===== src/rtl/seq_counter_bank_if.sv =====
// seq_counter_bank_if: control and status bundle for seq_counter_bank.
// master drives start/hold and observes the counter bank; slave is the engine.
interface seq_counter_bank_if #(
    parameter int W      = 8,
    parameter int NUM_CH = 4,
    parameter int NUM_ST = 3,
    parameter int ITER_W = 8
);
    localparam int ST_W = (NUM_ST > 1) ? $clog2(NUM_ST) : 1;

    logic                    start;
    logic                    hold;
    logic [NUM_CH*W-1:0]     cnt;
    logic [ST_W-1:0]         st;
    logic [ITER_W-1:0]       iter;
    logic                    busy;
    logic                    done;

    modport master (
        output start, hold,
        input  cnt, st, iter, busy, done
    );

    modport slave (
        input  start, hold,
        output cnt, st, iter, busy, done
    );
endinterface


===== src/rtl/seq_counter_bank.sv =====
// seq_counter_bank: cyclic program of NUM_ST states stepping a bank of NUM_CH
// W-bit counters; each state increments the channels set in its MASK slice.
// Runs ITER_MAX iterations then reports DONE (ITER_MAX=0: runs forever).
// Optional build macro SEQ_COUNTER_BANK_SAT_EN: counters saturate instead of wrapping.
module seq_counter_bank #(
    parameter int                          W        = 8,
    parameter int                          NUM_CH   = 4,
    parameter int                          NUM_ST   = 3,
    parameter logic [NUM_ST*NUM_CH-1:0]    MASK     = 12'b0001_1001_1100,
    parameter int                          ITER_W   = 8,
    parameter int                          ITER_MAX = 2
) (
    input  logic                clk,
    input  logic                rst,
    seq_counter_bank_if.slave   bus
);

    localparam int                 ST_W     = (NUM_ST > 1) ? $clog2(NUM_ST) : 1;
    localparam logic [ST_W-1:0]    ST_LAST  = ST_W'(NUM_ST - 1);
    localparam logic [ITER_W-1:0]  ITER_LIM = ITER_W'(ITER_MAX);

    typedef enum logic [1:0] {
        S_IDLE,
        S_RUN,
        S_DONE
    } state_t;

    state_t                 state;
    logic [NUM_CH*W-1:0]    cnt_r;
    logic [NUM_CH*W-1:0]    cnt_inc;
    logic [ST_W-1:0]        st_r;
    logic [ITER_W-1:0]      iter_r;
    logic [ITER_W-1:0]      iter_inc;
    logic                   busy_r;
    logic                   done_r;
    logic [NUM_CH-1:0]      cur_mask;

    // Select the increment mask belonging to the current program state.
    always_comb begin
        cur_mask = '0;
        for (int unsigned s = 0; s < NUM_ST; s++) begin
            if (st_r == ST_W'(s)) begin
                cur_mask = MASK[s*NUM_CH +: NUM_CH];
            end
        end
    end

    // Candidate counter bank after one program step.
    always_comb begin
        cnt_inc = cnt_r;
        for (int unsigned ch = 0; ch < NUM_CH; ch++) begin
            if (cur_mask[ch]) begin
`ifdef SEQ_COUNTER_BANK_SAT_EN
                if (cnt_r[ch*W +: W] != '1) begin
                    cnt_inc[ch*W +: W] = cnt_r[ch*W +: W] + W'(1);
                end
`else
                cnt_inc[ch*W +: W] = cnt_r[ch*W +: W] + W'(1);
`endif
            end
        end
    end

    assign iter_inc = iter_r + ITER_W'(1);

    // Top-level FSM with registered counters, program state and status flags.
    always_ff @(posedge clk) begin
        if (rst) begin
            state  <= S_IDLE;
            cnt_r  <= '0;
            st_r   <= '0;
            iter_r <= '0;
            busy_r <= 1'b0;
            done_r <= 1'b0;
        end else begin
            case (state)
                S_IDLE, S_DONE: begin
                    if (bus.start) begin
                        state  <= S_RUN;
                        cnt_r  <= '0;
                        st_r   <= '0;
                        iter_r <= '0;
                        busy_r <= 1'b1;
                        done_r <= 1'b0;
                    end
                end
                S_RUN: begin
                    if (!bus.hold) begin
                        cnt_r <= cnt_inc;
                        if (st_r == ST_LAST) begin
                            st_r   <= '0;
                            iter_r <= iter_inc;
                            if (ITER_MAX != 0 && iter_inc == ITER_LIM) begin
                                state  <= S_DONE;
                                busy_r <= 1'b0;
                                done_r <= 1'b1;
                            end
                        end else begin
                            st_r <= st_r + ST_W'(1);
                        end
                    end
                end
                default: begin
                    state  <= S_IDLE;
                    busy_r <= 1'b0;
                    done_r <= 1'b0;
                end
            endcase
        end
    end

    assign bus.cnt  = cnt_r;
    assign bus.st   = st_r;
    assign bus.iter = iter_r;
    assign bus.busy = busy_r;
    assign bus.done = done_r;

endmodule


===== src/flat_wrapper.sv =====
// flat-port wrapper written by rule: the top's interface ports become plain ports
module seq_counter_bank_flat 
#(
    parameter int                          W        = 8,
    parameter int                          NUM_CH   = 4,
    parameter int                          NUM_ST   = 3,
    parameter logic [NUM_ST*NUM_CH-1:0]    MASK     = 12'b0001_1001_1100,
    parameter int                          ITER_W   = 8,
    parameter int                          ITER_MAX = 2
)
  (clk, rst, bus_start, bus_hold, bus_cnt, bus_st, bus_iter, bus_busy, bus_done);
  seq_counter_bank_if #(.W(W), .NUM_CH(NUM_CH), .NUM_ST(NUM_ST), .ITER_W(ITER_W)) bus_i ();
  input  logic clk;
  input  logic rst;
  input wire logic [$bits(bus_i.start)-1:0] bus_start;
  input wire logic [$bits(bus_i.hold)-1:0] bus_hold;
  output wire logic [$bits(bus_i.cnt)-1:0] bus_cnt;
  output wire logic [$bits(bus_i.st)-1:0] bus_st;
  output wire logic [$bits(bus_i.iter)-1:0] bus_iter;
  output wire logic [$bits(bus_i.busy)-1:0] bus_busy;
  output wire logic [$bits(bus_i.done)-1:0] bus_done;
  assign bus_i.start = bus_start;
  assign bus_i.hold = bus_hold;
  assign bus_cnt = bus_i.cnt;
  assign bus_st = bus_i.st;
  assign bus_iter = bus_i.iter;
  assign bus_busy = bus_i.busy;
  assign bus_done = bus_i.done;
  seq_counter_bank #(.W(W), .NUM_CH(NUM_CH), .NUM_ST(NUM_ST), .MASK(MASK), .ITER_W(ITER_W), .ITER_MAX(ITER_MAX)) u_core (.clk(clk), .rst(rst), .bus(bus_i));
endmodule

===== config.mk =====
export PLATFORM = ihp-sg13g2
export DESIGN_NAME = seq_counter_bank_flat
export DESIGN_NICKNAME = d
export VERILOG_FILES = /design/src/rtl/seq_counter_bank_if.sv /design/src/rtl/seq_counter_bank.sv /design/src/flat_wrapper.sv
export SDC_FILE = /design/constraint.sdc
export NUM_CORES = 1
export LEC_CHECK = 0
export BUFFER_PORTS_ARGS = -buffer_cell sg13g2_buf_2
export CORE_MARGIN = 20
export CORE_UTILIZATION = 40
export DETAILED_ROUTE_END_ITERATION = 8
export SYNTH_ARGS = -nofsm -noshare
export SYNTH_HDL_FRONTEND = slang
export SYNTH_SLANG_ARGS = --single-unit

===== constraint.sdc =====
create_clock -name clk -period 1.1 [get_ports clk]
set_input_delay 0.055 -clock clk [delete_from_list [all_inputs] [get_ports clk]]
set_output_delay 0.055 -clock clk [all_outputs]
set_load 0.05 [all_outputs]

===== ihp-sg13g2_excerpts/config.mk =====
# Some lines of ihp-sg13g2/config.mk
# The design's config.mk overrides what is set with ?=.
export DONT_USE_CELLS += \
sg13g2_lgcp_1 \
sg13g2_sighold \
sg13g2_slgcp_1 \
sg13g2_dfrbp_2
export IO_PLACER_V ?= Metal2
export IO_PLACER_H ?= Metal3
export MIN_ROUTING_LAYER    ?= Metal2
export MAX_ROUTING_LAYER    ?= Metal5

===== ihp-sg13g2_excerpts/tech.lef =====
# Some lines of ihp-sg13g2/lef/sg13g2_tech.lef
LAYER Metal1
  TYPE ROUTING ;
  DIRECTION HORIZONTAL ;
  PITCH 0.42 ;
  WIDTH 0.16 ;
END Metal1
LAYER Metal2
  TYPE ROUTING ;
  DIRECTION VERTICAL ;
  PITCH 0.48 ;
  WIDTH 0.20 ;
END Metal2
LAYER Metal3
  TYPE ROUTING ;
  DIRECTION HORIZONTAL ;
  PITCH 0.42 ;
  WIDTH 0.20 ;
END Metal3
LAYER Metal4
  TYPE ROUTING ;
  DIRECTION VERTICAL ;
  PITCH 0.48 ;
  WIDTH 0.20 ;
END Metal4
LAYER Metal5
  TYPE ROUTING ;
  DIRECTION HORIZONTAL ;
  PITCH 0.42 ;
  WIDTH 0.20 ;
END Metal5
# Some lines of ihp-sg13g2/lef/sg13g2_stdcell.lef
SITE CoreSite
  CLASS CORE ;
  SIZE 0.48 BY 3.78 ;
END CoreSite

===== ihp-sg13g2_excerpts/setRC.tcl =====
# Some lines of ihp-sg13g2/setRC.tcl
# Resistance in kohm and capacitance in pF, per um of wire. Final timing uses extracted values instead.
set_layer_rc -layer Metal2 -resistance 2.53519E-03 -capacitance 1.69121E-04
set_layer_rc -layer Metal3 -resistance 1.54329E-03 -capacitance 1.82832E-04
set_layer_rc -layer Metal4 -resistance 6.31424E-04 -capacitance 1.66454E-04
set_layer_rc -layer Metal5 -resistance 6.84051E-04 -capacitance 8.57431E-05
set_wire_rc -signal -resistance 2.07259E-03 -capacitance 1.73072E-04
set_wire_rc -clock -resistance 2.48603E-03 -capacitance 1.44812E-04

===== ihp-sg13g2_excerpts/cells.lib =====
/* Excerpt of the cell library that the flow read, with its values unchanged. Cells: for some kinds
   of gate, the type with the most instances after synthesis. Some cells of the worst setup path
   after synthesis are included. Some of that path's arcs have their delay table, with only the
   index points near the path's slews and loads. Of an arc's conditions, only those that set its
   delay on the path are kept. Everything else is left out. */
/* ihp-sg13g2/lib/sg13g2_stdcell_typ_1p20V_25C.lib */
library (sg13g2_stdcell_typ_1p20V_25C) {
  delay_model : table_lookup;
  capacitive_load_unit (1,pf);
  leakage_power_unit : "1pW";
  time_unit : "1ns";
  voltage_unit : "1V";
  nom_temperature : 25;
  nom_voltage : 1.2;
  operating_conditions (sg13g2_stdcell_typ_1p20V_25C) {
    process : 1;
    temperature : 25;
    voltage : 1.2;
  }
  lu_table_template (TIMING_DELAY_7x7ds1) {
    variable_1 : input_net_transition;
    variable_2 : total_output_net_capacitance;
  }
  cell (sg13g2_a21oi_1) {
    area : 9.072;
    pin (Y) {
      direction : "output";
      function : "!((A1*A2)+B1)";
      max_capacitance : 0.3;
      timing () {
        related_pin : "A1";
        timing_sense : negative_unate;
        timing_type : combinational;
        cell_rise (TIMING_DELAY_7x7ds1) {
          index_1 ("0.0186, 0.0966");
          index_2 ("0.001, 0.0234, 0.039");
          values ( \
            "0.0469102, 0.178703, 0.268736", \
            "0.0726478, 0.211162, 0.301619" \
          );
        }
      }
    }
    pin (A1) {
      direction : "input";
      capacitance : 0.00301392;
    }
    pin (A2) {
      direction : "input";
      capacitance : 0.00304949;
    }
    pin (B1) {
      direction : "input";
      capacitance : 0.00287829;
    }
  }
  cell (sg13g2_and2_1) {
    area : 9.072;
    cell_leakage_power : 137.61;
    pin (X) {
      direction : "output";
      function : "(A*B)";
      max_capacitance : 0.3;
    }
    pin (A) {
      direction : "input";
      capacitance : 0.00254256;
    }
    pin (B) {
      direction : "input";
      capacitance : 0.00253612;
    }
  }
  cell (sg13g2_buf_8) {
    area : 23.5872;
    pin (X) {
      direction : "output";
      function : "A";
      max_capacitance : 2.4;
      timing () {
        related_pin : "A";
        timing_sense : positive_unate;
        timing_type : combinational;
        cell_rise (TIMING_DELAY_7x7ds1) {
          index_1 ("0.0966, 0.174, 0.3294");
          index_2 ("0.001, 0.1872");
          values ( \
            "0.0936785, 0.167695", \
            "0.118276, 0.194256", \
            "0.153844, 0.234287" \
          );
        }
      }
    }
    pin (A) {
      direction : "input";
      capacitance : 0.00856578;
    }
  }
  cell (sg13g2_dfrbpq_1) {
    area : 48.9888;
    cell_leakage_power : 510.516;
    pin (Q) {
      direction : "output";
      function : "IQ";
      max_capacitance : 0.3;
      timing () {
        related_pin : "CLK";
        timing_sense : non_unate;
        timing_type : rising_edge;
        cell_rise (TIMING_DELAY_7x7ds1) {
          index_1 ("0.0186, 0.0966");
          index_2 ("0.039, 0.0648");
          values ( \
            "0.264872, 0.336742", \
            "0.303134, 0.374646" \
          );
        }
      }
    }
    pin (CLK) {
      direction : "input";
      capacitance : 0.00276968;
    }
    pin (D) {
      direction : "input";
      capacitance : 0.00141962;
    }
    pin (RESET_B) {
      direction : "input";
      capacitance : 0.00508666;
    }
    ff (IQ,IQN) {
      clear : "RESET_B'";
      clocked_on : "CLK";
      next_state : "D";
    }
  }
  cell (sg13g2_mux2_1) {
    area : 18.144;
    pin (X) {
      direction : "output";
      function : "(!S*A0)+(S*A1)";
      max_capacitance : 0.3;
      timing () {
        related_pin : "S";
        timing_sense : negative_unate;
        timing_type : combinational;
        when : "(A0 * !A1)";
        cell_fall (TIMING_DELAY_7x7ds1) {
          index_1 ("0.0186, 0.0966, 0.174");
          index_2 ("0.001, 0.0234");
          values ( \
            "0.138607, 0.204684", \
            "0.171992, 0.237997", \
            "0.193266, 0.259153" \
          );
        }
      }
    }
    pin (A0) {
      direction : "input";
      capacitance : 0.00278055;
    }
    pin (A1) {
      direction : "input";
      capacitance : 0.00288461;
    }
    pin (S) {
      direction : "input";
      capacitance : 0.00505031;
    }
  }
  cell (sg13g2_nor2_1) {
    area : 7.2576;
    cell_leakage_power : 82.9235;
    pin (Y) {
      direction : "output";
      function : "!(A+B)";
      max_capacitance : 0.3;
    }
    pin (A) {
      direction : "input";
      capacitance : 0.00304068;
    }
    pin (B) {
      direction : "input";
      capacitance : 0.00291906;
    }
  }
}

# Yosys cells after proc, flatten, opt, wreduce, memory -nomap -nowiden

Cells that the tools add are included.

Equality and inequality tests: 13
Multiplexer cells: 33
Reductions and logical operators: 11
Add/sub/neg operators: 6

Operators by type and width:

| kind                  | number |
|---|---|
| $mux W32              | 2 |
| $pmux W32 S2          | 1 |
| $mux W8               | 7 |
| $add A8 B1 Y8 const B | 5 |
| $reduce_and A4 Y1     | 6 |
| $pmux W8 S2           | 1 |
| $mux W2               | 7 |
| $mux W4               | 3 |
| $ne A2 B1 Y1 const B  | 6 |
| $eq A8 B2 Y1 const B  | 1 |
| $mux W1               | 8 |
| $pmux W2 S2           | 2 |
| $eq A2 B1 Y1 const B  | 2 |
| $eq A2 B2 Y1 const B  | 2 |
| $logic_not A2 Y1      | 2 |
| $ne A2 B2 Y1 const B  | 2 |
| $pmux W1 S2           | 2 |
| $reduce_and A3 Y1     | 1 |
| $add A2 B1 Y2 const B | 1 |
| $reduce_bool A2 Y1    | 1 |
| $reduce_or A2 Y1      | 1 |

Logic and storage cells: 72
Register bits: 46
Output and inout port bits: 44
Bits of input ports: 4

# Depth between registers and ports, before layout

Depth after elaboration: 7
Depth in mapped cells: 6
Mapped depth without buffers: 4

# Worst setup path before layout

OpenSTA, ideal clock, no wires.

Path kind: reg2reg
From: reg u_core.bus.busy (netlist name)
To: reg u_core.cnt_r[7] (netlist: u_core.bus.cnt[7])
Cell stages (with the launch flop): 7
Arrival: 1.129 ns
Library setup time: 0.122 ns
Clock period less this slack: 1.251 ns
Setup slack: -0.151 ns
Cells stage by stage: dfrbpq_1 buf_8 nor2b_2 nand4_1 buf_4 a21oi_1 mux2_1

RTL lines:

| element              | RTL line               | text |
|---|---|---|
| to (signal assigned) | seq_counter_bank.sv:89 | `cnt_r <= cnt_inc;` |
| to (decl)            | seq_counter_bank.sv:29 | `logic [NUM_CH*W-1:0] cnt_r;` |

# The excerpt's cells in the synthesized netlist

Cells by type:

| cell type                     | number | total area (µm²) |
|---|---|---|
| dfrbpq_1                      | 44     | 2155.5 |
| nor2_1                        | 29     | 210.5 |
| and2_1                        | 25     | 226.8 |
| a21oi_1                       | 21     | 190.5 |
| mux2_1                        | 18     | 326.6 |
| buf_8                         | 1      | 23.6 |
| types not in the excerpt (28) | 136    | 1304.5 |
| all cells                     | 274    | 4437.9 |

# Cell delays on the worst setup path before layout

OpenSTA, ideal clock, no wires.

Path kind: reg2reg
Clock arrival at the launching flip-flop: 0.0000 ns

Arc by arc:

| cell type | timing arc | edge in and out | input slew (ns) | fanout | load capacitance (pF) | arc delay (ns) | arrival at the output (ns) |
|---|---|---|---|---|---|---|---|
| dfrbpq_1  | CLK->Q     | rise->rise      | 0.0000          | 2      | 0.0587                | 0.3107         | 0.3107 |
| buf_8     | A->X       | rise->rise      | 0.2446          | 9      | 0.0281                | 0.1458         | 0.4565 |
| nor2b_2   | B_N->Y     | rise->rise      | 0.0377          | 8      | 0.0276                | 0.1666         | 0.6230 |
| nand4_1   | C->Y       | rise->fall      | 0.1544          | 1      | 0.0036                | 0.1396         | 0.7627 |
| buf_4     | A->X       | fall->fall      | 0.1152          | 7      | 0.0236                | 0.1218         | 0.8844 |
| a21oi_1   | A1->Y      | fall->rise      | 0.0360          | 1      | 0.0051                | 0.0770         | 0.9615 |
| mux2_1    | S->X       | rise->fall      | 0.0825          | 1      | 0.0014                | 0.1672         | 1.1287 |

Arrival: 1.1287 ns
Required time: 0.9781 ns
Setup slack: -0.1506 ns

==> qor.csv <==
stage;metric;value;unit
global_route;GRT overflow;0;
drt;wl on Metal2;4480;um
timing;relative slew slack;92.4;%
floorplanning;Core Footprint;10700;um^2
power;Peak VDD IR;0.00372;V
worst_setup_path;Critical Path Fanout Max;8;
drt;Final ANT Viol Nets;0;
floorplanning;Initial Util;41.4;%
power;leakage power;338;nW
worst_setup_path;FF-to-FF Start;u_core.bus.done;
worst_setup_path;Setup crit start kind;flip-flop;
place;GP Congestion;0.488;
yosys;compound-gate portion of the synthesized area;9.03;%
yosys;Syn Area/Cell;16.2;um^2
worst_setup_path;crit-path cells;nor2_2 -> a21oi_2 -> nor4_2 -> mux2_1;
worst_setup_path;Worst path max stage delay;230;ps
drt;final WL;8350;um
drt;DR vias/cell;5.22;
run_status;status;complete, no violations;
cts;Root Driver;buf_4;
cts;CTS sink count;44;
floorplanning;number of top-level pins;48;
finish;Final Util;52.2;%
worst_setup_path;Crit Path Category;reg -> reg;
drt;drt pass-1 iters;4;
flow_run;max-cap violation count;0;
global_route;Tot GR Track Use;5.60;%
place;I/O Buffers;47;
yosys;largest family of logic cells by synthesized area;simple AND/OR/NAND/NOR gates;
floorplanning;height of the die;145;um
global_route;first-pass GRT wire length;13700;um
worst_setup_path;kind of cell adding the most delay to the critical path;simple AND/OR/NAND/NOR gates;
worst_setup_path;endpoint class of the critical path;flip-flop;
yosys;simple-gate portion of the synthesized area;30.0;%
yosys;mux cell area share after synthesis;7.36;%
timing;worst-margin pin slew;191;ps
cts;Clk pin slew, worst setup/hold paths;40;ps
yosys;#FFs+latches synth;44;
yosys;Yosys warnings;1;
yosys;post-synthesis cell type count;34;
worst_setup_path;CP bufs+invs;0;
yosys;Cells after Synth;274;
yosys;post-synthesis sequential area ratio;48.6;%
finish;layout cell share with drive strength beyond 1;19.7;%
global_route;initial antenna violation count;0;
worst_hold_path;hold_sp;bus_start;
finish;# diodes;0;
finish;Layout area overhead;26.2;%
yosys;Synth Cell Area;4440;um^2
timing;Final Skew;10.0;ps
floorplanning;row count;27;
floorplanning;DIE WIDTH;145;um
power;P per Cell Area;555;nW/um^2
floorplanning;Tapcells;0;
cts;clock buffer depth;2;
timing;max-fanout violation count;0;
timing;Final Max Tran Viols;0;
cts;worst skew pair latency;230;ps
cts;H-Tree Depth;3;
drt;residual DRC count;0;
yosys;post-synthesis xor/xnor area fraction;0.654;%
drt;drt wl/cell;20.5;um
floorplanning;full die area;21100;um^2
worst_setup_path;worst path required time;1220;ps
timing;final period utilization;94.4;%
timing;Final Hold Fails;0;
drt;Vias;2124;
drt;1st-iter DRT viols;110;
worst_hold_path;Hold Path Class;in -> reg;
global_route;vias in the first global route;2213;
global_route;largest net degree at the start of global routing;9;
finish;# nets final;406;
timing;hold slack;52.8;ps
drt;routed wl Metal3;3750;um
cts;CTS tree;done;
timing;f_max;963;MHz
worst_setup_path;Worst EP arrival;1150;ps
drt;Metal4 routed WL;116;um
worst_setup_path;crit path from;u_core.bus.done;
timing;RSZ-0062 raised after global routing;no;
worst_setup_path;crit path max-delay cell type;dfrbpq_1;
timing;setup violators final;0;
cts;total clock buffers created by CTS;9;
place;DPL Wire Length;6490;um
timing;Final min period;1040;ps
## routing by layer
metal	up-vias	share of wire, %	global-route usage [%]
Metal1	1198	-	-
Metal2	896	54	14.3
Metal3	30	45	8.82
Metal4	0	1.4	0
Metal5	-	0	0
## what timing repair did
item | 4_1_cts | 5_1_grt
hold buffers | 1 | 0
endpoints found under the hold margin | 1 | 0
setup buffers | 0 | 6
setup endpoints to repair | 0 | 13
gates resized for setup | 0 | 4
## cell usage after synthesis
master    number  area [um^2]
inv_1         16         87.1
tiehi          1         7.26
nor4_2         1         21.8
nor2b_2        3         38.1
buf_2          1         9.07
and2_1        25          227
nor4_1         5         54.4
nand3b_1       4         50.8
a21oi_2        3         43.5
a221oi_1       2         29.0
nand2b_2       1         14.5
a22oi_1        2         21.7
xor2_1         2         29.0
nand2_1       14          102
nor3_1        13          118
mux2_1        18          327
dfrbpq_1      44         2160
or4_1          2         29.0
or3_1          2         25.4
nand2b_1       6         54.4
nor2b_1        7         63.5
buf_8          1         23.6
a21oi_1       21          191
and3_1         4         50.8
o21ai_1       10         90.7
buf_1          7         50.8
and4_1         2         29.0
buf_4          1         14.5
nor2_2         2         21.8
nand4_1        7         76.2
nand3_1       15          136
nand2_2        1         10.9
nor2_1        29          210
a21o_1         2         25.4
## report_power, final
| group | switching, mW | internal, mW |
|---|---|---|
| Clock | 0.373 | 0.342 |
| Sequential | 0.00834 | 2.17 |
| Combinational | 0.142 | 0.0691 |
| Total | 0.524 | 2.58 |
## area by class of cell
cell class | count | area [um^2]
fill | 652 | 5130
sequential | 44 | 2160
clock inverter | 4 | 21.8
timing repair buffer | 84 | 737
inverter | 16 | 87.1
multi-input combinational | 203 | 2120
clock buffer | 12 | 152
tie | 44 | 319
## stage by stage
stage	cell area, um^2	setup TNS [ps]	total power, mW	setup slack, ps	std cells
final	5600	0	3.11	61.8	407
after floorplan	4780	-256	2.34	-46.1	317
after global routing	5600	0	3.23	1.07	407
after CTS	5520	0	3.13	28.0	401
after detailed placement	5330	0	2.41	30.4	384
after global placement	5330	0	2.40	69.8	384
## path summary, 6_finish.rpt
check	end	slack, ps	cells past startpoint
worst max register to register	u_core.bus.cnt[29]	60	4
worst min-delay path	u_core.bus.st[1]	50	4
worst min register to register	u_core.bus.cnt[8]	270	1
worst max-delay path	u_core.bus.cnt[29]	60	4
## worst reg2reg max path, stage delays in order (launching register included)
cell,delay [ps]
dfrbpq_1,230
nor2_2,160
a21oi_2,170
nor4_2,180
mux2_1,180
## state kept, by name, summed over array words and instances (netlist names)
name and cells:
u_core.bus.cnt 32, u_core.bus.iter 8, u_core.bus.st 2, u_core.bus.busy 1
u_core.bus.done 1
## layout by cell type, fill, tap and decap left out, types with 3 or more instances in the layout
cell type	n
buf_1	32
dfrbpq_2	3
nand3b_1	4
nand2b_1	6
and3_1	4
nand4_1	7
nor2b_1	7
buf_4	10
nor3_1	13
nand2_1	14
mux2_1	18
nor4_2	4
nand3_1	15
a21oi_2	3
o21ai_1	10
buf_2	52
nor2b_2	3
and2_1	25
nor2_1	29
inv_1	20
a21oi_1	21
tiehi	44
dfrbpq_1	41
## kinds of logic (layout without fill, tap and decap cells)
| family | Yosys count | in the layout |
|---|---|---|
| flip-flops | 44 | 44 |
| buffers and inverters | 26 | 116 |
| AO/OA/AOI/OAI | 40 | 40 |
| XOR/XNOR | 2 | 2 |
| multiplexers | 18 | 18 |
| other | 1 | 44 |
| AND/OR/NAND/NOR | 143 | 143 |
Note: power is estimated with default switching activity, not from simulation.
